This design was run with modified .lib files in place of the original ASAP7 PDK's. Gate delays, capacitances and power were changed (see the excerpt below), so these are not the results of the original ASAP7. The PDK's .lef, .gds and wire RC files are unchanged.

`src/rtl/skel_pkg.sv`:
```
// rtl/skel_pkg.sv - shared skeletonization constants and frame streamer state type
package skel_pkg;

  localparam int FRAME_N     = 8;
  localparam int BIT_SIZE    = 6;
  localparam int PIXEL_WIDTH = 8;
  localparam int NPIX        = FRAME_N * FRAME_N;
  localparam int SLOT_CYCLES = 2;

  typedef enum logic [2:0] {
    IDLE,
    PRIME,
    WRITE,
    GAP,
    READ,
    FIN
  } stream_state_t;

endpackage

```
`src/rtl/slot_timer.sv`:
```
// rtl/slot_timer.sv - two-cycle slot phase toggle and slot index counter with terminal flag
module slot_timer
  import skel_pkg::*;
#(
  parameter int W    = BIT_SIZE + 1,
  parameter int LAST = NPIX - 1
) (
  input  logic         clk,
  input  logic         rst_n,
  input  logic         run,
  input  logic         count,
  input  logic         freeze,
  output logic         ph,
  output logic [W-1:0] idx,
  output logic         last
);

  logic slot_end;

  assign last     = (idx == W'(LAST));
  assign slot_end = (ph == 1'(SLOT_CYCLES - 1));

  // The index wraps to 0 after the terminal slot so the next pass starts clean.
  always_ff @(posedge clk or negedge rst_n) begin
    if (!rst_n) begin
      ph  <= 1'b0;
      idx <= '0;
    end else if (!run) begin
      ph  <= 1'b0;
      idx <= '0;
    end else if (!freeze) begin
      ph <= ~ph;
      if (count && slot_end) begin
        idx <= last ? '0 : idx + 1'b1;
      end
    end
  end

endmodule

```
`src/rtl/frame_streamer.sv`:
```
// rtl/frame_streamer.sv - frame write/read pass sequencer onto the shared pixel bus (optional HOLD_EN freeze input)
module frame_streamer
  import skel_pkg::*;
#(
  parameter int N          = FRAME_N,
  parameter int bitSize    = BIT_SIZE,
  parameter int pixelWidth = PIXEL_WIDTH
) (
  input  logic                  clk,
  input  logic                  rst_n,
`ifdef HOLD_EN
  input  logic                  hold,
`endif
  input  logic                  start,
  output logic [bitSize:0]      mem_addr,
  input  logic [pixelWidth-1:0] mem_rdata,
  output logic [bitSize:0]      pix_addr,
  output logic [pixelWidth-1:0] pix_data,
  output logic                  we,
  output logic                  busy,
  output logic                  done
);

  localparam int              FRAME_PIX = N * N;
  localparam int              AW        = bitSize + 1;
  localparam logic [bitSize:0] LAST_ADDR = AW'(FRAME_PIX - 1);

  stream_state_t  state;
  logic           run;
  logic           count;
  logic           freeze;
  logic           ph;
  logic [bitSize:0] idx;
  logic           last;
  logic [bitSize:0] next_slot;
  logic [bitSize:0] next_fetch;

  assign run   = (state == PRIME) || (state == WRITE) || (state == GAP) || (state == READ);
  assign count = (state == WRITE) || (state == READ);

`ifdef HOLD_EN
  assign freeze = hold & run;
`else
  assign freeze = 1'b0;
`endif

  slot_timer #(
    .W    (AW),
    .LAST (FRAME_PIX - 1)
  ) u_slot_timer (
    .clk    (clk),
    .rst_n  (rst_n),
    .run    (run),
    .count  (count),
    .freeze (freeze),
    .ph     (ph),
    .idx    (idx),
    .last   (last)
  );

  // Slot being entered at the next boundary, and the prefetch address for the slot after it.
  always_comb begin
    next_slot  = '0;
    next_fetch = '0;
    if (state == WRITE) begin
      next_slot = idx + 1'b1;
    end
    next_fetch = (next_slot == LAST_ADDR) ? next_slot : next_slot + 1'b1;
  end

  // Bus outputs only move on ph=1 edges, so each slot is held for both phases.
  always_ff @(posedge clk or negedge rst_n) begin
    if (!rst_n) begin
      state    <= IDLE;
      mem_addr <= '0;
      pix_addr <= '0;
      pix_data <= '0;
      we       <= 1'b0;
      busy     <= 1'b0;
      done     <= 1'b0;
    end else if (!freeze) begin
      case (state)
        IDLE: begin
          if (start) begin
            state <= PRIME;
            busy  <= 1'b1;
          end
        end
        PRIME: begin
          if (ph) begin
            state    <= WRITE;
            we       <= 1'b1;
            pix_addr <= '0;
            pix_data <= mem_rdata;
            mem_addr <= next_fetch;
          end
        end
        WRITE: begin
          if (ph) begin
            if (last) begin
              state    <= GAP;
              we       <= 1'b0;
              pix_addr <= '0;
              pix_data <= '0;
              mem_addr <= '0;
            end else begin
              pix_addr <= next_slot;
              pix_data <= mem_rdata;
              mem_addr <= next_fetch;
            end
          end
        end
        GAP: begin
          if (ph) begin
            state    <= READ;
            pix_addr <= '0;
          end
        end
        READ: begin
          if (ph) begin
            if (last) begin
              state    <= FIN;
              busy     <= 1'b0;
              done     <= 1'b1;
              pix_addr <= '0;
            end else begin
              pix_addr <= idx + 1'b1;
            end
          end
        end
        FIN: begin
          done  <= 1'b0;
          state <= IDLE;
        end
        default: state <= IDLE;
      endcase
    end
  end

endmodule
```
`config.mk`:
```
export PLATFORM = asap7
export DESIGN_NAME = frame_streamer
export DESIGN_NICKNAME = d
export VERILOG_FILES = /design/src/rtl/skel_pkg.sv /design/src/rtl/slot_timer.sv /design/src/rtl/frame_streamer.sv
export SDC_FILE = /design/constraint.sdc
export NUM_CORES = 1
export LEC_CHECK = 0
export BUFFER_PORTS_ARGS = -buffer_cell BUFx2_ASAP7_75t_R
export CAP_MARGIN = 20
export CELL_PAD_IN_SITES_DETAIL_PLACEMENT = 0
export CELL_PAD_IN_SITES_GLOBAL_PLACEMENT = 1
export CORE_MARGIN = 1
export CORE_UTILIZATION = 50
export CORNER = TC
export CTS_BUF_LIST = BUFx4_ASAP7_75t_R
export DETAILED_ROUTE_END_ITERATION = 12
export PLACE_DENSITY_LB_ADDON = 0.1
export REMOVE_ABC_BUFFERS = 1
export SLEW_MARGIN = 5
export SYNTH_ARGS = -nofsm -noshare
export SYNTH_HDL_FRONTEND = slang
export SYNTH_SLANG_ARGS = --single-unit
export TC_NLDM_LIB_FILES = /design/modified/asap7sc7p5t_AO_RVT_TT_nldm_211120.lib /design/modified/asap7sc7p5t_INVBUF_RVT_TT_nldm_220122.lib /design/modified/asap7sc7p5t_OA_RVT_TT_nldm_211120.lib /design/modified/asap7sc7p5t_SIMPLE_RVT_TT_nldm_211120.lib /design/modified/asap7sc7p5t_SEQ_RVT_TT_nldm_220123.lib
```
`constraint.sdc`:
```
# times in ps, capacitances in fF
create_clock -name clk -period 680 [get_ports clk]
set_clock_uncertainty 15 [all_clocks]
set_input_delay 136 -clock clk [delete_from_list [all_inputs] [get_ports clk]]
set_output_delay 136 -clock clk [all_outputs]
set_load 1 [all_outputs]
```
`asap7_excerpts/config.mk`:
```
# Excerpt of asap7/config.mk
# The design's config.mk overrides what is set with ?=.
export DONT_USE_CELLS          = *x1p*_ASAP7* *xp*_ASAP7*
export DONT_USE_CELLS          += SDF* ICG*
export MIN_ROUTING_LAYER       ?= M2
export MIN_CLK_ROUTING_LAYER   ?= M4
export MAX_ROUTING_LAYER       ?= M7
```
`asap7_excerpts/tech.lef`:
```
# Excerpt of asap7/lef/asap7_tech_1x_201209.lef
LAYER M2
  TYPE ROUTING ;
  DIRECTION HORIZONTAL ;
  WIDTH 0.018 ;
  PITCH 0.045 0.036 ;
END M2
LAYER M3
  TYPE ROUTING ;
  DIRECTION VERTICAL ;
  PITCH 0.036 ;
  WIDTH 0.018 ;
END M3
LAYER M4
  TYPE ROUTING ;
  DIRECTION HORIZONTAL ;
  PITCH 0.048 ;
  WIDTH 0.024 ;
END M4
LAYER M5
  TYPE ROUTING ;
  DIRECTION VERTICAL ;
  PITCH 0.048 ;
  WIDTH 0.024 ;
END M5
LAYER M6
  TYPE ROUTING ;
  DIRECTION HORIZONTAL ;
  PITCH 0.064 ;
  WIDTH 0.032 ;
END M6
LAYER M7
  TYPE ROUTING ;
  DIRECTION VERTICAL ;
  PITCH 0.064 ;
  WIDTH 0.032 ;
  TYPE ROUTING ;
  DIRECTION VERTICAL ;
END M7
# Excerpt of asap7/lef/asap7sc7p5t_28_R_1x_220121a.lef
SITE asap7sc7p5t
  CLASS CORE ;
  SIZE 0.054 BY 0.270 ;
END asap7sc7p5t
```
`asap7_excerpts/setRC.tcl`:
```
# Excerpt of asap7/setRC.tcl
# kohm/um and fF/um, for estimates until the routed wires are extracted.
set_layer_rc -layer M2 -resistance 4.62311E-02 -capacitance 1.84542E-01
set_layer_rc -layer M3 -resistance 3.63251E-02 -capacitance 1.53955E-01
set_layer_rc -layer M4 -resistance 2.03083E-02 -capacitance 1.89434E-01
set_layer_rc -layer M5 -resistance 1.93005E-02 -capacitance 1.71593E-01
set_layer_rc -layer M6 -resistance 1.18619E-02 -capacitance 1.76146E-01
set_layer_rc -layer M7 -resistance 1.25311E-02 -capacitance 1.47030E-01
set_wire_rc -signal -resistance 3.23151E-02 -capacitance 1.73323E-01
set_wire_rc -clock -resistance 5.13971E-02 -capacitance 1.44549E-01
```
`asap7_excerpts/modified/cells.lib`:
```
/* modified .lib (not the original values) */
/* An excerpt, not the whole library; the values are the modified ones that the flow read. Cells:
   for some kinds of gate, the type with the most total area after synthesis (run 1). It also covers
   part of the worst setup path after synthesis (run 1). Some of that path's arcs have their delay
   table, with only the index points near the path's slews and loads. Of an arc's conditions, only
   those that set its delay on the path are kept. Further tables are examples, with their first few
   index points only. All files have the units and conditions of the first. Other cells, attributes
   and tables are omitted. */
/* /design/modified/asap7sc7p5t_AO_RVT_TT_nldm_211120.lib (modified) */
library (asap7sc7p5t_AO_RVT_TT_nldm_211120) {
  delay_model : table_lookup;
  capacitive_load_unit (1,ff);
  leakage_power_unit : "1pW";
  time_unit : "1ps";
  voltage_unit : "1V";
  nom_voltage : 0.7;
  lu_table_template (delay_template_7x7_x1) {
    variable_1 : input_net_transition;
    variable_2 : total_output_net_capacitance;
  }
  power_lut_template (power_template_7x7_x1) {
    variable_1 : input_transition_time;
    variable_2 : total_output_net_capacitance;
  }
  cell (AO22x1_ASAP7_75t_R) {
    area : 0.13122;
    leakage_power () {
      value : 105.288;
    }
    pin (Y) {
      direction : output;
      function : "(A1 * A2) + (B1 * B2)";
      max_capacitance : 46.08;
      internal_power () {
        related_pin : "B2";
        when : "(!A1 * !A2 * B1)";
        rise_power (power_template_7x7_x1) {
          index_1 ("5, 10, 20");
          index_2 ("0.72, 1.44");
          values ( \
            "0.113086, 0.117721", \
            "0.110003, 0.114164", \
            "0.104791, 0.10753" \
          );
        }
      }
    }
    pin (A1) {
      direction : input;
      capacitance : 0.489005;
      rise_capacitance : 0.489005;
      fall_capacitance : 0.488284;
    }
    pin (A2) {
      direction : input;
      capacitance : 0.535235;
      rise_capacitance : 0.529579;
      fall_capacitance : 0.535235;
    }
    pin (B1) {
      direction : input;
      capacitance : 0.519981;
      rise_capacitance : 0.519981;
      fall_capacitance : 0.512982;
    }
    pin (B2) {
      direction : input;
      capacitance : 0.554709;
      rise_capacitance : 0.554709;
      fall_capacitance : 0.554443;
    }
  }
  cell (AOI21x1_ASAP7_75t_R) {
    area : 0.11664;
    pin (Y) {
      direction : output;
      function : "(!A1 * !B) + (!A2 * !B)";
      max_capacitance : 23.04;
      timing () {
        related_pin : "B";
        timing_sense : negative_unate;
        timing_type : combinational;
        when : "(A1 * !A2)";
        cell_rise (delay_template_7x7_x1) {
          index_1 ("5, 10, 20, 40");
          index_2 ("0.36, 0.72");
          values ( \
            "8.09783, 9.45401", \
            "9.48032, 10.8138", \
            "12.0309, 13.6902", \
            "15.4906, 17.6364" \
          );
        }
      }
    }
    pin (A1) {
      direction : input;
      capacitance : 1.4574;
      rise_capacitance : 1.43947;
      fall_capacitance : 1.4574;
    }
    pin (A2) {
      direction : input;
      capacitance : 1.26191;
      rise_capacitance : 1.26191;
      fall_capacitance : 1.26083;
    }
    pin (B) {
      direction : input;
      capacitance : 1.48602;
      rise_capacitance : 1.48602;
      fall_capacitance : 1.48344;
    }
  }
}
/* /design/modified/asap7sc7p5t_INVBUF_RVT_TT_nldm_220122.lib (modified) */
library (asap7sc7p5t_INVBUF_RVT_TT_nldm_211120) {
  lu_table_template (delay_template_7x7_x1) {
    variable_1 : input_net_transition;
    variable_2 : total_output_net_capacitance;
  }
  power_lut_template (power_template_7x7_x1) {
    variable_1 : input_transition_time;
    variable_2 : total_output_net_capacitance;
  }
  cell (BUFx6f_ASAP7_75t_R) {
    area : 0.1458;
    leakage_power () {
      value : 421.55;
    }
    pin (Y) {
      direction : output;
      function : "A";
      max_capacitance : 184.32;
      timing () {
        related_pin : "A";
        timing_sense : positive_unate;
        timing_type : combinational;
        cell_fall (delay_template_7x7_x1) {
          index_1 ("20, 40, 80");
          index_2 ("5.76, 11.52, 23.04");
          values ( \
            "31.9313, 37.0555, 46.175", \
            "40.2591, 45.5614, 54.7556", \
            "51.8341, 57.3576, 66.79" \
          );
        }
      }
    }
    pin (A) {
      direction : input;
      capacitance : 1.37127;
      rise_capacitance : 1.36993;
      fall_capacitance : 1.37127;
    }
  }
  cell (INVx1_ASAP7_75t_R) {
    area : 0.04374;
    leakage_power () {
      value : 42.9734;
    }
    pin (Y) {
      direction : output;
      function : "!A";
      max_capacitance : 46.08;
      timing () {
        related_pin : "A";
        timing_sense : negative_unate;
        timing_type : combinational;
        cell_rise (delay_template_7x7_x1) {
          index_1 ("5, 10");
          index_2 ("0.72, 1.44");
          values ( \
            "8.01229, 11.4158", \
            "10.0913, 13.4744" \
          );
        }
      }
      internal_power () {
        related_pin : "A";
        rise_power (power_template_7x7_x1) {
          index_1 ("5, 10, 20");
          index_2 ("0.72, 1.44, 2.88");
          values ( \
            "0.132518, 0.135985, 0.138328", \
            "0.126698, 0.129969, 0.130971", \
            "0.124658, 0.126726, 0.130836" \
          );
        }
      }
    }
    pin (A) {
      direction : input;
      capacitance : 0.8617;
      rise_capacitance : 0.8617;
      fall_capacitance : 0.861309;
    }
  }
}
/* /design/modified/asap7sc7p5t_OA_RVT_TT_nldm_211120.lib (modified) */
library (asap7sc7p5t_OA_RVT_TT_nldm_211120) {
  lu_table_template (delay_template_7x7_x1) {
    variable_1 : input_net_transition;
    variable_2 : total_output_net_capacitance;
  }
  cell (OA211x2_ASAP7_75t_R) {
    area : 0.11664;
    pin (Y) {
      direction : output;
      function : "(A1 * B * C) + (A2 * B * C)";
      max_capacitance : 92.16;
      timing () {
        related_pin : "B";
        timing_sense : positive_unate;
        timing_type : combinational;
        when : "(A1 * A2 * C)";
        cell_fall (delay_template_7x7_x1) {
          index_1 ("20, 40");
          index_2 ("1.44, 2.88");
          values ( \
            "36.9249, 40.6263", \
            "43.9096, 47.562" \
          );
        }
      }
    }
    pin (A1) {
      direction : input;
      capacitance : 0.580829;
      rise_capacitance : 0.574916;
      fall_capacitance : 0.580829;
    }
    pin (A2) {
      direction : input;
      capacitance : 0.615121;
      rise_capacitance : 0.614815;
      fall_capacitance : 0.615121;
    }
    pin (B) {
      direction : input;
      capacitance : 0.468636;
      rise_capacitance : 0.468636;
      fall_capacitance : 0.461183;
    }
    pin (C) {
      direction : input;
      capacitance : 0.4813;
      rise_capacitance : 0.4813;
      fall_capacitance : 0.471069;
    }
  }
  cell (OAI21x1_ASAP7_75t_R) {
    area : 0.11664;
    leakage_power () {
      value : 124.676;
    }
    pin (Y) {
      direction : output;
      function : "(!A1 * !A2) + (!B)";
      max_capacitance : 46.08;
    }
    pin (A1) {
      direction : input;
      capacitance : 1.32376;
      rise_capacitance : 1.32376;
      fall_capacitance : 1.30549;
    }
    pin (A2) {
      direction : input;
      capacitance : 1.13347;
      rise_capacitance : 1.13347;
      fall_capacitance : 1.13338;
    }
    pin (B) {
      direction : input;
      capacitance : 1.48832;
      rise_capacitance : 1.48577;
      fall_capacitance : 1.48832;
    }
  }
}
/* /design/modified/asap7sc7p5t_SIMPLE_RVT_TT_nldm_211120.lib (modified) */
library (asap7sc7p5t_SIMPLE_RVT_TT_nldm_211120) {
  lu_table_template (delay_template_7x7_x1) {
    variable_1 : input_net_transition;
    variable_2 : total_output_net_capacitance;
  }
  cell (AND3x1_ASAP7_75t_R) {
    area : 0.08748;
    leakage_power () {
      value : 131.996;
    }
    pin (Y) {
      direction : output;
      function : "(A * B * C)";
      max_capacitance : 46.08;
      timing () {
        related_pin : "A";
        timing_sense : positive_unate;
        timing_type : combinational;
        cell_rise (delay_template_7x7_x1) {
          index_1 ("5, 10, 20");
          index_2 ("0.72, 1.44");
          values ( \
            "24.5316, 28.7679", \
            "25.9829, 30.2721", \
            "29.1929, 33.3589" \
          );
        }
      }
    }
    pin (A) {
      direction : input;
      capacitance : 0.60155;
      rise_capacitance : 0.600884;
      fall_capacitance : 0.60155;
    }
    pin (B) {
      direction : input;
      capacitance : 0.564075;
      rise_capacitance : 0.564075;
      fall_capacitance : 0.551923;
    }
    pin (C) {
      direction : input;
      capacitance : 0.563336;
      rise_capacitance : 0.563336;
      fall_capacitance : 0.550063;
    }
  }
  cell (MAJx2_ASAP7_75t_R) {
    area : 0.13122;
    leakage_power () {
      value : 281.197;
    }
    pin (Y) {
      direction : output;
      function : "(A * B) + (A * C) + (B * C)";
      max_capacitance : 92.16;
      timing () {
        related_pin : "A";
        timing_sense : positive_unate;
        timing_type : combinational;
        cell_rise (delay_template_7x7_x1) {
          index_1 ("5, 10, 20");
          index_2 ("1.44, 2.88");
          values ( \
            "25.9497, 30.5544", \
            "27.7162, 32.3117", \
            "31.5896, 36.1672" \
          );
        }
      }
    }
    pin (A) {
      direction : input;
      capacitance : 0.693237;
      rise_capacitance : 0.692815;
      fall_capacitance : 0.693237;
    }
    pin (B) {
      direction : input;
      capacitance : 1.30814;
      rise_capacitance : 1.29777;
      fall_capacitance : 1.30814;
    }
    pin (C) {
      direction : input;
      capacitance : 1.11245;
      rise_capacitance : 1.11245;
      fall_capacitance : 1.11149;
    }
  }
  cell (NAND2x1_ASAP7_75t_R) {
    area : 0.08748;
    leakage_power () {
      value : 145.977;
    }
    pin (Y) {
      direction : output;
      function : "(!A) + (!B)";
      max_capacitance : 46.08;
      timing () {
        related_pin : "A";
        timing_sense : negative_unate;
        timing_type : combinational;
        cell_rise (delay_template_7x7_x1) {
          index_1 ("5, 10");
          index_2 ("0.72, 1.44, 2.88");
          values ( \
            "9.23562, 11.8738, 17.0193", \
            "10.7623, 13.4871, 18.6154" \
          );
        }
      }
    }
    pin (A) {
      direction : input;
      capacitance : 1.13871;
      rise_capacitance : 1.13871;
      fall_capacitance : 1.09707;
    }
    pin (B) {
      direction : input;
      capacitance : 1.13888;
      rise_capacitance : 1.13717;
      fall_capacitance : 1.13888;
    }
  }
  cell (NOR3x1_ASAP7_75t_R) {
    area : 0.16038;
    leakage_power () {
      value : 70.2645;
    }
    pin (Y) {
      direction : output;
      function : "(!A * !B * !C)";
      max_capacitance : 46.08;
      timing () {
        related_pin : "A";
        timing_sense : negative_unate;
        timing_type : combinational;
        cell_rise (delay_template_7x7_x1) {
          index_1 ("5, 10");
          index_2 ("0.72, 1.44");
          values ( \
            "12.004, 15.9179", \
            "13.7682, 17.7907" \
          );
        }
      }
    }
    pin (A) {
      direction : input;
      capacitance : 1.82902;
      rise_capacitance : 1.82902;
      fall_capacitance : 1.82474;
    }
    pin (B) {
      direction : input;
      capacitance : 1.77671;
      rise_capacitance : 1.70549;
      fall_capacitance : 1.77671;
    }
    pin (C) {
      direction : input;
      capacitance : 1.71693;
      rise_capacitance : 1.63818;
      fall_capacitance : 1.71693;
    }
  }
  cell (OR3x1_ASAP7_75t_R) {
    area : 0.08748;
    leakage_power () {
      value : 122.495;
    }
    pin (Y) {
      direction : output;
      function : "(A) + (B) + (C)";
      max_capacitance : 46.08;
    }
    pin (A) {
      direction : input;
      capacitance : 0.834028;
      rise_capacitance : 0.834028;
      fall_capacitance : 0.831071;
    }
    pin (B) {
      direction : input;
      capacitance : 0.779817;
      rise_capacitance : 0.763858;
      fall_capacitance : 0.779817;
    }
    pin (C) {
      direction : input;
      capacitance : 0.780221;
      rise_capacitance : 0.762772;
      fall_capacitance : 0.780221;
    }
  }
  cell (OR5x2_ASAP7_75t_R) {
    area : 0.13122;
    pin (Y) {
      direction : output;
      function : "(A) + (B) + (C) + (D) + (E)";
      max_capacitance : 92.16;
      timing () {
        related_pin : "C";
        timing_sense : positive_unate;
        timing_type : combinational;
        cell_fall (delay_template_7x7_x1) {
          index_1 ("10, 20, 40");
          index_2 ("2.88, 5.76, 11.52, 23.04");
          values ( \
            "44.7043, 50.7925, 60.5025, 76.8053", \
            "46.2402, 52.3388, 62.054, 78.3398", \
            "49.107, 55.2072, 64.9225, 81.2205" \
          );
        }
      }
    }
    pin (A) {
      direction : input;
      capacitance : 0.729118;
      rise_capacitance : 0.729118;
      fall_capacitance : 0.726095;
    }
    pin (B) {
      direction : input;
      capacitance : 0.661964;
      rise_capacitance : 0.645626;
      fall_capacitance : 0.661964;
    }
    pin (C) {
      direction : input;
      capacitance : 0.659364;
      rise_capacitance : 0.642739;
      fall_capacitance : 0.659364;
    }
    pin (D) {
      direction : input;
      capacitance : 0.661504;
      rise_capacitance : 0.643748;
      fall_capacitance : 0.661504;
    }
    pin (E) {
      direction : input;
      capacitance : 0.713732;
      rise_capacitance : 0.694711;
      fall_capacitance : 0.713732;
    }
  }
  cell (TIEHIx1_ASAP7_75t_R) {
    area : 0.04374;
    leakage_power () {
      value : 0.719003;
    }
    pin (H) {
      direction : output;
      function : "1";
    }
  }
  cell (XNOR2x1_ASAP7_75t_R) {
    area : 0.17496;
    pin (Y) {
      direction : output;
      function : "(A * B) + (!A * !B)";
      max_capacitance : 46.08;
      timing () {
        related_pin : "B";
        timing_sense : positive_unate;
        timing_type : combinational;
        when : "A";
        cell_fall (delay_template_7x7_x1) {
          index_1 ("20, 40, 80");
          index_2 ("1.44, 2.88, 5.76");
          values ( \
            "23.8646, 28.089, 36.1092", \
            "29.4168, 33.728, 41.7463", \
            "37.1131, 41.4534, 49.4881" \
          );
        }
      }
    }
    pin (A) {
      direction : input;
      capacitance : 1.97543;
      rise_capacitance : 1.93227;
      fall_capacitance : 1.97543;
    }
    pin (B) {
      direction : input;
      capacitance : 1.97126;
      rise_capacitance : 1.95707;
      fall_capacitance : 1.97126;
    }
  }
  cell (XNOR2x2_ASAP7_75t_R) {
    area : 0.16038;
    leakage_power () {
      value : 248.364;
    }
    pin (Y) {
      direction : output;
      function : "(A * B) + (!A * !B)";
      max_capacitance : 92.16;
    }
    pin (A) {
      direction : input;
      capacitance : 1.26445;
      rise_capacitance : 1.25891;
      fall_capacitance : 1.26445;
    }
    pin (B) {
      direction : input;
      capacitance : 1.22245;
      rise_capacitance : 1.22245;
      fall_capacitance : 1.0865;
    }
  }
}
/* /design/modified/asap7sc7p5t_SEQ_RVT_TT_nldm_220123.lib (modified) */
library (asap7sc7p5t_SEQ_RVT_TT_nldm_220123) {
  lu_table_template (delay_template_7x7) {
    variable_1 : input_net_transition;
    variable_2 : total_output_net_capacitance;
  }
  power_lut_template (passive_power_template_7x1) {
    variable_1 : input_transition_time;
  }
  cell (DFFASRHQNx1_ASAP7_75t_R) {
    area : 0.37908;
    leakage_power () {
      value : 314.525;
    }
    pin (QN) {
      direction : output;
      function : "IQN";
      max_capacitance : 46.08;
      timing () {
        related_pin : "CLK";
        timing_sense : non_unate;
        timing_type : rising_edge;
        cell_fall (delay_template_7x7) {
          index_1 ("5, 10");
          index_2 ("0.72, 1.44");
          values ( \
            "41.853, 46.5064", \
            "43.2222, 47.8863" \
          );
        }
      }
    }
    pin (CLK) {
      direction : input;
      capacitance : 0.476786;
      rise_capacitance : 0.476786;
      fall_capacitance : 0.474929;
      internal_power () {
        when : "(!D * !RESETN * !SETN * !QN)";
        rise_power (passive_power_template_7x1) {
          index_1 ("5, 10");
          values ( \
            "0.323087, 0.319571" \
          );
        }
      }
    }
    pin (D) {
      direction : input;
      capacitance : 0.578529;
      rise_capacitance : 0.578529;
      fall_capacitance : 0.575518;
    }
    pin (RESETN) {
      direction : input;
      capacitance : 0.761984;
      rise_capacitance : 0.761984;
      fall_capacitance : 0.759444;
    }
    pin (SETN) {
      direction : input;
      capacitance : 1.11183;
      rise_capacitance : 1.10956;
      fall_capacitance : 1.11183;
    }
    ff (IQN,IQNN) {
      clear : "!SETN";
      clocked_on : "CLK";
      next_state : "!D";
      preset : "!RESETN";
    }
  }
}
```
Results with the modified .lib:
**After elaboration in Yosys (flattened, before gate mapping)**

Cells that the tools add are included.
W data, S select, Z words.

- Bits in registers: 36
- Bits of input ports: 11
- Logic and storage cells: 81

- $add $sub $neg: 2
- Equality and inequality tests: 16
- Multiplexer cells: 36
- Bitwise gates (word level): 1
- Reduce and logical (&&, ||, !) cells: 17

Operators with widths:

| operator | number |
|---|---|
| $mux W7 | 12 |
| $mux W8 | 3 |
| $mux W3 | 7 |
| $pmux W7 S3 | 1 |
| $pmux W8 S2 | 1 |
| $pmux W3 S5 | 1 |
| $add A7 B1 Y7 const B | 2 |
| $eq A7 B6 Y1 const B | 2 |
| $ne A2 B1 Y1 const B | 7 |
| $pmux W7 S2 | 1 |
| $reduce_and A4 Y1 | 3 |
| $mux W1 | 7 |
| $reduce_and A7 Y1 | 1 |
| $eq A3 B2 Y1 const B | 2 |
| $eq A3 B3 Y1 const B | 2 |
| $pmux W1 S2 | 3 |
| $reduce_and A3 Y1 | 2 |
| $reduce_bool A2 Y1 | 3 |
| $logic_or A1 B1 Y1 | 4 |
| $ne A2 B2 Y1 const B | 2 |
| $eq A3 B1 Y1 const B | 1 |
| $logic_not A3 Y1 | 1 |
| $reduce_bool A3 Y1 | 1 |
| $reduce_or A2 Y1 | 1 |
| other kinds (2) | 2 |

**Longest topological paths before layout**

Gate-level depths: netlist (run 1).

- Word-level depth: 7
- Gate-level depth with buffers: 6
- Depth with buffers taken out: 5

**Modules after synthesis**

A second synthesis (run 1) with hierarchy kept.

- Cell total of the unflattened synthesis: 213
- Area total of the unflattened synthesis: 31.405 um^2

By module, submodules not included:

| module | instances | cells each | area an instance (um^2) | seq. area each (um^2) |
|---|---|---|---|---|
| frame_streamer | 1 | 154 | 23.488 | 10.614 |
| slot_timer | 1 | 59 | 7.917 | 3.033 |

**Least setup slack after synthesis (run 1)**

No wires, ideal clock.

- Path type: register -> register
- Start: reg u_slot_timer.idx[1]
- End: reg mem_addr[1]
- Setup time: 19.9 ps
- Arrival: 261.1 ps
- Data required time: 645.1 ps
- Setup slack: 384.0 ps
- Cell stages (with the launch flop): 7
- Path buffers: 1
- Clock period less this slack: 296.0 ps
- Cell sequence: DFFASRHQNx1 BUFx6f OR5x2 XNOR2x1 OR5x2 OA211x2 AOI21x1

- Cells in the longest elaborated chain, start to end: 7

RTL lines:

| what | line | text |
|---|---|---|
| start, declared | slot_timer.sv:14 | `output logic [W-1:0] idx,` |
| start signal, assigned | slot_timer.sv:34 | `idx <= last ? '0 : idx + 1'b1;` |
| $add A7 B1 Y7 | frame_streamer.sv:66 | `next_slot = idx + 1'b1;` |
| $mux W7 | frame_streamer.sv:65 | `if (state == WRITE) begin` |
| $add A7 B1 Y7 or $eq A7 B6 Y1 (tied branches) | frame_streamer.sv:68 | `next_fetch = (next_slot == LAST_ADDR) ? next_slot : next_slot + 1'b1;` |
| $mux W7 | frame_streamer.sv:68 |  |
| $mux W7 | frame_streamer.sv:100 | `if (last) begin` |
| $mux W7 | frame_streamer.sv:99 | `if (ph) begin` |
| $pmux W7 S2 * | frame_streamer.sv:82 | `case (state)` |
| end signal, assigned | frame_streamer.sv:95 | `mem_addr <= next_fetch;` |
| end signal, assigned | frame_streamer.sv:109 | `mem_addr <= next_fetch;` |
| end, declared | frame_streamer.sv:15 | `output logic [bitSize:0] mem_addr,` |

Mark *: on every way between the ends. The rest lies on a longest branch, timed or not. The select of a mux whose other input is x is not followed.
A chain may end at the register's enable or synchronous reset.

**Final worst setup path (run 1)**

- Start: reg state[2]
- End: reg mem_addr[2]

- Cells in the longest elaborated chain, start to end: 7

RTL lines:

| what | line | text |
|---|---|---|
| start, declared | frame_streamer.sv:28 | `stream_state_t state;` |
| start signal, assigned | frame_streamer.sv:74 | `state <= IDLE;` |
| start signal, assigned | frame_streamer.sv:85 | `state <= PRIME;` |
| start signal, assigned | frame_streamer.sv:91 | `state <= WRITE;` |
| $eq A3 B2 Y1 | frame_streamer.sv:65, frame_streamer.sv:82 |  |
| $mux W7 | frame_streamer.sv:65 |  |
| $add A7 B1 Y7 or $eq A7 B6 Y1 (tied branches) | frame_streamer.sv:68 |  |
| $mux W7 | frame_streamer.sv:68 |  |
| $mux W7 | frame_streamer.sv:100 |  |
| $mux W7 | frame_streamer.sv:99 |  |
| $pmux W7 S2 | frame_streamer.sv:82 |  |

Several ways; a longest one is shown, not always the timed one. The select of a mux whose other input is x is not followed.

**Use of the excerpt's cells after synthesis (run 1)**

Instances and area:

| cell type | number | area of all instances (um^2) |
|---|---|---|
| DFFASRHQNx1 | 36 | 13.647 |
| INVx1 | 35 | 1.531 |
| AO22x1 | 11 | 1.443 |
| OAI21x1 | 12 | 1.400 |
| OR3x1 | 8 | 0.700 |
| XNOR2x2 | 4 | 0.642 |
| AND3x1 | 7 | 0.612 |
| NAND2x1 | 6 | 0.525 |
| AOI21x1 | 4 | 0.467 |
| BUFx6f | 3 | 0.437 |
| NOR3x1 | 2 | 0.321 |
| OR5x2 | 2 | 0.262 |
| OA211x2 | 2 | 0.233 |
| XNOR2x1 | 1 | 0.175 |
| MAJx2 | 1 | 0.131 |
| TIEHIx1 | 1 | 0.044 |
| other types (21) | 50 | 5.147 |
| total | 185 | 27.717 |

**Cell delays on the worst setup path before layout (run 1)**

No wires, ideal clock.

- Path type: register -> register
- Clock arrival at the launching flip-flop: 0.0 ps

Arc by arc:

| cell type | timing arc | edge in and out | input slew (ps) | fanout | load (fF) | cell delay (ps) | output arrival (ps) |
|---|---|---|---|---|---|---|---|
| DFFASRHQNx1 | CLK to QN | rise to fall | 0.0 | 1 | 1.37 | 44.7 | 44.7 |
| BUFx6f | A to Y | fall to fall | 21.7 | 7 | 6.28 | 33.1 | 77.8 |
| OR5x2 | C to Y | fall to fall | 16.4 | 4 | 6.47 | 53.0 | 130.8 |
| XNOR2x1 | B to Y | fall to fall | 28.8 | 3 | 2.10 | 28.3 | 159.0 |
| OR5x2 | C to Y | fall to fall | 23.8 | 5 | 5.14 | 51.6 | 210.6 |
| OA211x2 | B to Y | fall to fall | 25.4 | 1 | 1.48 | 38.9 | 249.5 |
| AOI21x1 | B to Y | fall to rise | 14.5 | 1 | 0.58 | 11.5 | 261.1 |

- Arrival: 261.1 ps
- Data required time: 645.1 ps
- Setup slack: 384.0 ps

Results with the modified .lib:
==> run metrics, run 1 <==
Mapped Cells 185; CTS tree built; # clock sinks 36; fin crit share 49.53%; Avg Cell Area, Syn 0.1498 um2; Hold WS 31.78 ps; I/O Pins 36; Final Util 61.64%; leading cell types in the layout, fill and taps excluded DFFASRHQNx1, TIEHIx1, INVx1, BUFx2, OAI21x1; Synth Register Bits 36; CP Launch Type flip-flop; Synth Warn # 1; first-pass detailed-route iteration total 3; Tmin final 336.8 ps; max_cap viols 0; post-CTS sizing 0; slowest stage delay, CP 88 ps; DRC Markers 0; LEAKAGE 23.12 nW; antenna viol nets, final 0; Reg area 13.65 um2; Core Region 53.93 um2; Die Span X 9.445 um; global-route usage over all layers 6.639%; Worst Max-Slew Pin Slew 211.2 ps; area occupied by multi-input gates 11.63 um2; clock transition at the registers of the reported paths 28 ps; Fin Setup TNS 0 ps; Post CTS Setup Buffer Count 0; Worst Hold Class reg -> reg; unrepaired setup endpoints after global routing false; Seq/Total Area, Yosys 49.24%; Relative slew margins 33.99%; setup violators final 0; critical path capture point type flip-flop; setup ws final 343.2 ps; GR Util M3 12.34%; Synth Cell Area 27.72 um2; vias per cell 5.938; fill cell count 307; Max Freq 2969 MHz; clock latency on the worst-skew pair 77 ps; Buffers on Ports 35; GR peak layer M2; Worst IR Drop VDD 2.211 mV; Pwr Density 9254 nW/um2; DR iter-0 viols 59; Area Overhead vs Synth 19.94%; H-Tree Depth 2; largest net degree at the start of global routing 37; CTS buffer count 5; Total Nets Final 265; pre-CTS setup slack 345.7 ps; final wirelength 468 um; Detailed Place HPWL 356.5 um; slowest CP cell DFFASRHQNx1; fin. max-slew vios 0; # diodes 0; DR vias 1,829; CP Data Required Time 726 ps; Initial Util 51.39%; Root Driver BUFx4; run status completed; WP data arrival 383 ps; kind of critical path reg -> reg; WL/cell 1.519 um; gr ovfl total 0; vias in the first global route 1,629; Die H 9.445 um; GPL Wtd Cong 0.5026; clock buffer depth 2; Post-CTS Hold Fix Bufs 0; first-pass GRT wire length 754 um; Critical Path Fanout Max 12; synth unique cells 37; num rows 27; grt M2 use 15.75%; Fin. Hold Viols 0; die area 89.21 um2; crit path cell chain INVx1, OR5x1, OR5x2, OA211x2, AOI21x1; M4 Usage GRT 2.405%; layout cell share with drive strength beyond 1 29.53%
## worst max-delay path, delay by kind of cell, from the launching register on
kind	cells	cell delay, ps
simple gates	2	113
flops	1	88
compound gates	2	52
buf+inv	1	51
## worst paths after layout
kind | start | to | slack (ps) | depth (start not counted)
min reg2reg | pix_addr[5] | pix_addr[5] | 32 | 1
min | pix_addr[5] | pix_addr[5] | 32 | 1
min in group asynchronous | rst_n | pix_data[4] | 94 | 1
max in group asynchronous | rst_n | u_slot_timer.idx[3] | 516 | 1
max | state[2] | mem_addr[2] | 343 | 5
max reg2reg | state[2] | mem_addr[2] | 343 | 5
## synthesized netlist by cell type, drive strengths merged
cell | n | area, um2
OR3 | 9 | 0.8019
AO21 | 8 | 0.6998
AOI21 | 4 | 0.4666
AO22 | 11 | 1.443
MAJ | 1 | 0.1312
XOR2 | 3 | 0.4811
INV | 36 | 1.589
TIEHI | 1 | 0.04374
NOR3 | 2 | 0.3208
OA22 | 1 | 0.1458
OR2 | 6 | 0.5540
OR5 | 3 | 0.3791
OAI22 | 1 | 0.1458
DFFASRHQN | 36 | 13.65
NAND2 | 6 | 0.5249
OA211 | 2 | 0.2333
NOR2 | 4 | 0.4082
AO221 | 1 | 0.1458
AND4 | 1 | 0.1021
OA21 | 6 | 0.6124
BUF | 8 | 0.8019
AOI22 | 1 | 0.1458
OR4 | 3 | 0.3208
AO32 | 2 | 0.2333
NAND3 | 1 | 0.1604
OAI21 | 12 | 1.400
AND2 | 4 | 0.3499
XNOR2 | 5 | 0.8165
AND3 | 7 | 0.6124
## per-layer routing
| layer | part of all wire, % | wire [um] |
|---|---|---|
| M4 | 7.1 | 33 |
| M2 | 44 | 206 |
| M3 | 45 | 212 |
| M5 | 3.2 | 15 |
| M6 | 0 | 0 |
| M7 | 0 | 0 |
## through the flow
| step | instance area, um2 | total power [W] | cells |
|---|---|---|---|
| after floorplan | 28.45 | 0.0002378 | 212 |
| after global placement | 32.57 | 0.0002701 | 301 |
| after detailed placement | 32.57 | 0.0002704 | 301 |
| after CTS | 33.24 | 0.0003091 | 308 |
| after global routing | 33.24 | 0.0003181 | 308 |
| final | 33.24 | 0.0003076 | 308 |
## state kept, by name (all words and copies together) (netlist names), 3 cells and up
register          flops
pix_data              8
mem_addr              7
pix_addr              7
u_slot_timer.idx      7
state                 3
## cell type report
cell class                 count  share of cell area, %
clock buffer                   6                  1.842
clock inverter                 1                 0.1754
inverter                      36                  4.781
multi-input combinational    104                  35.00
sequential                    36                  41.05
tap                           54                  4.737
tie                           36                  4.737
timing repair buffer          35                  7.675
## logic make-up (layout without fill, tap and decap cells)
group,count (synthesis),count (layout),share of synthesized area (%)
compound gates,49,49,20.46
xor+xnor,8,8,4.682
fa+ha+maj,1,1,0.4734
buf+inv,44,78,8.627
flops,36,36,49.24
other cells,1,36,0.1578
simple gates,46,46,16.36
## where the power goes
| group | total, W | switching [W] | internal (W) |
|---|---|---|---|
| clock | 0.0000400 | 0.0000201 | 0.0000199 |
| combinational | 0.000147 | 0.0000742 | 0.0000730 |
| sequential | 0.000120 | 0.0000269 | 0.0000936 |
| total | 0.000308 | 0.000121 | 0.000186 |
Note: power is estimated with default switching activity, not from simulation.
==> inputs of run 2 (changes only) <==
--- a/config.mk
+++ b/config.mk
@@ -10,7 +10,7 @@
 export CELL_PAD_IN_SITES_DETAIL_PLACEMENT = 0
 export CELL_PAD_IN_SITES_GLOBAL_PLACEMENT = 1
 export CORE_MARGIN = 1
-export CORE_UTILIZATION = 50
+export CORE_UTILIZATION = 42
 export CORNER = TC
 export CTS_BUF_LIST = BUFx4_ASAP7_75t_R
 export DETAILED_ROUTE_END_ITERATION = 12
==> constraint.sdc (replaced) <==
# times in ps, capacitances in fF
create_clock -name clk -period 282 [get_ports clk]
set_clock_uncertainty 15 [all_clocks]
set_input_delay 56.4 -clock clk [delete_from_list [all_inputs] [get_ports clk]]
set_output_delay 56.4 -clock clk [all_outputs]
set_load 1 [all_outputs]
Results with the modified .lib:
==> run 2 against run 1 <==
Effect of this change:
- non-clock buffer count rose by 32
- global-route usage decreased by 0.11 points
- total power rose to 2.6 times the previous value
- critical path depth increased by 1
- first-iteration DRC count decreased by 39%
- worst hold slack worse by 20 ps
- sequential cell count is the same
- largest cell class unchanged
- largest power group unchanged
==> run metrics, run 2 (synthesis gave the netlist of run 1 again) <==
run status completed; total power 0.0007942 W; post-CTS sizing 0; Top reg by flops pix_data; fill cell count 374; vias per cell 5.596; M2 wire length 205 um; Routed M4 length 50 um; Area Overhead vs Synth 30.19%; Final Non-Filler Cells 344; layout cell share with drive strength beyond 1 36.71%; Die H 10.12 um; Tmin final 274.0 ps; I/O Pins 36; WP data arrival 322 ps; largest net degree at the start of global routing 37; Worst Hold Class in -> reg; Max Freq 3649 MHz; Pwr Density 22,010 nW/um2; M4 Usage GRT 2.636%; DR iter-0 viols 36; GR Util M3 12.01%; vias in the first global route 1,834; DRC Markers 0; Initial Util 44.00%; Relative slew margins 32.66%; global-route usage over all layers 6.531%; Worst Max-Slew Pin Slew 215.5 ps; setup violators final 0; num rows 29; first-pass detailed-route iteration total 3; setup ws final 7.971 ps; WL/cell 1.477 um; Worst IR Drop VDD 5.065 mV; CP Launch Type flip-flop; Fin. Hold Viols 0; kind of critical path reg -> reg; DP Area 34.90 um2; Buffers on Ports 35; Final Util 57.28%; area occupied by multi-input gates 11.63 um2; pre-CTS setup slack 11.65 ps; LEAKAGE 27.95 nW; commonest non-fill, non-tap cell in the layout BUFx2; die area 102.5 um2; Critical Path Fanout Max 5; DR vias 1,925; leading cell types in the layout, fill and taps excluded BUFx2, INVx1, DFFASRHQNx1, TIEHIx1, BUFx3; Total Nets Final 297; final wirelength 508 um; wire length on M3 234 um; placed cell count 329; Reg area 13.65 um2; first-pass GRT wire length 845 um; fin crit share 97.17%; fin. max-slew vios 0; Detailed Place HPWL 387.8 um; GR peak layer M2; grt M2 use 15.24%; max FFs per register 8; Die Span X 10.12 um; clock transition at the registers of the reported paths 29 ps; unrepaired setup endpoints after global routing false; H-Tree Depth 2; gr ovfl total 0; # diodes 0; CTS buffer count 5; fin area 36.09 um2; GPL Wtd Cong 0.5515; Root Driver BUFx4; antenna viol nets, final 0; clock latency on the worst-skew pair 77 ps; CP Data Required Time 330 ps; Core Region 63.00 um2; CTS tree built; clock buffer depth 2; max_cap viols 0; critical path capture point type flip-flop; # clock sinks 36
-- run 2: cell types whose count changed in the layout (fill, tap and decap cells not counted) --
cell | previous run | this run
BUFx3 | 0 | 22
BUFx2 | 35 | 43
BUFx6f | 0 | 2
INVx1 | 35 | 37
BUFx4 | 6 | 5
INVx2 | 2 | 1
-- run 2: critical path, stage by stage (launching register included) --
cell and delay [ps]:
DFFASRHQNx1 65, OR5x2 49, BUFx6f 31, NOR2x2 23
AND4x1 41, AO21x1 18, AO21x1 17
-- run 2: path summary, 6_finish.rpt --
kind | start | end | slack (ps) | cells past startpoint
worst max-delay path | u_slot_timer.idx[0] | state[0] | 8 | 6
worst min-delay path | mem_rdata[2] | pix_data[2] | 12 | 3
worst max register to register | u_slot_timer.idx[0] | state[0] | 8 | 6
worst min register to register | pix_addr[0] | pix_addr[0] | 32 | 1
max in group asynchronous | rst_n | u_slot_timer.idx[4] | 196 | 1
min in group asynchronous | rst_n | pix_data[6] | 19 | 1
-- run 2: per-layer routing --
metal  up-vias  share of wire [%]
M1         781                  -
M7           -                  0
M2        1040                 40
M5           0                3.5
M6           0                  0
M3          83                 46
M4          21                9.8
-- run 2: area by class of cell --
class	count	area share, %
inverter	36	4.404
timing repair buffer	67	14.83
sequential	36	37.82
tap	58	4.687
tie	36	4.364
multi-input combinational	104	32.24
clock inverter	2	0.2424
clock buffer	5	1.414
-- run 2: through the flow --
step | TNS [ps] | hold slack [ps]
2_1_floorplan | -181.0 | 24.47
3_3_place_gp | 0 | 32.74
3_5_place_dp | 0 | 32.98
4_1_cts | 0 | 10.25
5_1_grt | 0 | 8.574
6_report | 0 | 11.61
-- run 2: timing repair --
action                                  in CTS  in global routing
endpoints found under the setup margin       0                  0
hold buffers                                 8                  0
hold endpoints to repair                     8                  0
setup buffers                                0                  0
-- run 2: report_power, final --
group	switching, W	internal [W]
sequential	0.0000374	0.000226
combinational	0.000218	0.000224
clock	0.0000482	0.0000408
==> inputs of run 3 (changes only) <==
--- a/config.mk
+++ b/config.mk
@@ -7,14 +7,12 @@
 export LEC_CHECK = 0
 export BUFFER_PORTS_ARGS = -buffer_cell BUFx2_ASAP7_75t_R
 export CAP_MARGIN = 20
-export CELL_PAD_IN_SITES_DETAIL_PLACEMENT = 0
-export CELL_PAD_IN_SITES_GLOBAL_PLACEMENT = 1
 export CORE_MARGIN = 1
-export CORE_UTILIZATION = 42
+export CORE_UTILIZATION = 50
 export CORNER = TC
 export CTS_BUF_LIST = BUFx4_ASAP7_75t_R
 export DETAILED_ROUTE_END_ITERATION = 12
-export PLACE_DENSITY_LB_ADDON = 0.1
+export PLACE_DENSITY = 0.76
 export REMOVE_ABC_BUFFERS = 1
 export SLEW_MARGIN = 5
 export SYNTH_ARGS = -nofsm -noshare
Results with the modified .lib:
==> run 3 against run 2 <==
Effect of this change:
- register-to-register slack worse by 2 ps
- critical path depth down 1
- design area up 0.12%
- critical endpoint is now mem_addr[1]
==> run metrics, run 3 (synthesis gave the netlist of run 1 again) <==
run status completed; clock buffer depth 2; H-Tree Depth 2; max FFs per register 8; # clock sinks 36; WL/cell 1.446 um; setup violators final 0; Tmin final 275.6 ps; largest net degree at the start of global routing 37; clock latency on the worst-skew pair 77 ps; WP data arrival 322 ps; fin area 36.13 um2; DRC Markers 0; Die H 9.445 um; Reg area 13.65 um2; Max Freq 3629 MHz; Total Nets Final 300; Clock power frac 11.1%; unrepaired setup endpoints after global routing false; Root Driver BUFx4; first-pass GRT wire length 823 um; Die Span X 9.445 um; r2r startpoint state[2]; Core Region 53.93 um2; crit path cell chain INVx2, OR5x1, OR5x2, OA211x2, AOI21x1; Buffers on Ports 35; critical path buffer and inverter count 1; Pwr Density 21,950 nW/um2; Worst Max-Slew Pin Slew 210.6 ps; setup ws final 6.446 ps; slowest stage delay, CP 71 ps; Worst Hold Class in -> reg; CP Data Required Time 329 ps; layout cell share with drive strength beyond 1 37.72%; gr ovfl total 0; clock transition at the registers of the reported paths 28 ps; Top Family by Delay on Critical Path simple AND/OR/NAND/NOR gates; Detailed Place HPWL 384.3 um; leading cell types in the layout, fill and taps excluded BUFx2, INVx1, DFFASRHQNx1, TIEHIx1, BUFx3; DR vias 1,999; R2R depth 5; Seq pwr share 33.4%; wire length on M3 236 um; fin crit share 97.71%; Comb power frac 55.4%; Critical Path Fanout Max 6; number of cells on the critical path 5; # diodes 0; final wirelength 496 um; pre-CTS setup slack 7.063 ps; Switching Fraction 38.06%; first-pass detailed-route iteration total 3; CTS buffer count 5; DR iter-0 viols 63; worst setup path end mem_addr[1]; slowest CP cell DFFASRHQNx1; commonest non-fill, non-tap cell in the layout BUFx2; FF-to-FF End mem_addr[1]; DP Area 34.58 um2; Pint 0.0004911 W; vias in the first global route 1,861; area occupied by multi-input gates 11.63 um2; die area 89.21 um2; Reg2Reg Setup Slack 6 ps; Worst IR Drop VDD 6.050 mV; CP Launch Type flip-flop; fin. max-slew vios 0; LEAKAGE 28.20 nW; Top reg by flops pix_data; vias per cell 5.828; antenna viol nets, final 0; num rows 27; max_cap viols 0; Routed M4 length 49 um; I/O Pins 36; Relative slew margins 34.20%; critical path capture point type flip-flop; Psw 0.0003018 W; GPL Wtd Cong 0.5242; CTS tree built; global-route usage over all layers 7.151%; Fin. Hold Viols 0; Initial Util 51.39%; M2 wire length 196 um; Area Overhead vs Synth 30.35%; fill cell count 307; kind of critical path reg -> reg; crit path launch state[2]; Fin Setup TNS 0 ps
run 3: cell types whose count changed in the layout (fill, tap and decap cells not counted), sizes merged:
cell,before,now
BUF,72,75
run 3: area by class of cell:
cell class | count | share of cell area (%)
clock buffers | 5 | 1.412
clock inverters | 2 | 0.2421
inverters | 36 | 4.439
multi-input cells | 104 | 32.20
flip-flops and latches | 36 | 37.77
well taps | 54 | 4.358
tie cells | 36 | 4.358
repair buffers | 70 | 15.21
run 3: routing by layer:
layer	vias to the layer above	global-route usage, %	part of all wire (%)
M2	1088	15.71	40
M3	106	14.55	48
M6	0	0	0
M4	19	2.683	9.9
M7	-	0	0
M1	786	-	-
M5	0	1.933	2.8
run 3: what timing repair did:
item                       CTS  global route
setup endpoints to repair    0            15
gates resized for setup      0             1
hold buffers                 8             0
hold endpoints to repair     8             0
setup buffers                0             4
run 3: worst min path at each step:
| stage | start | to | slack, ps | cells after the start |
|---|---|---|---|---|
| 2_1_floorplan | rst_n | busy | 24 | 0 |
| 3_3_place_gp | pix_addr[3] | pix_addr[3] | 33 | 1 |
| 3_5_place_dp | pix_addr[3] | pix_addr[3] | 33 | 1 |
| 4_1_cts | mem_rdata[7] | pix_data[7] | 11 | 3 |
| 5_1_grt | mem_rdata[2] | pix_data[2] | 10 | 3 |
| 6_report | mem_rdata[7] | pix_data[7] | 12 | 3 |
run 3: power by group through the flow:
stage / clock network, W / registers [W] / logic (W)
detailed placement: 0 / 0.000271 / 0.000434
global placement: 0 / 0.000269 / 0.000431
CTS: 0.0000901 / 0.000266 / 0.000437
floorplan: 0 / 0.000289 / 0.000285
global route: 0.0000941 / 0.000268 / 0.000460
finish: 0.0000884 / 0.000265 / 0.000440
run 3: stage by stage:
step	instances	hold slack (ps)	total power [W]	utilization (%)
after floorplan	212	24.47	0.0005735	-
after global placement	324	32.74	0.0007002	64.13
after detailed placement	324	33.28	0.0007049	64.13
after CTS	339	11.34	0.0007924	66.32
after global routing	343	9.946	0.0008215	66.99
final	343	11.89	0.0007930	66.99
run 3: worst min-delay path, cell delays in order:
cell    delay (ps)
BUFx2           20
BUFx2           24
AO22x1          18
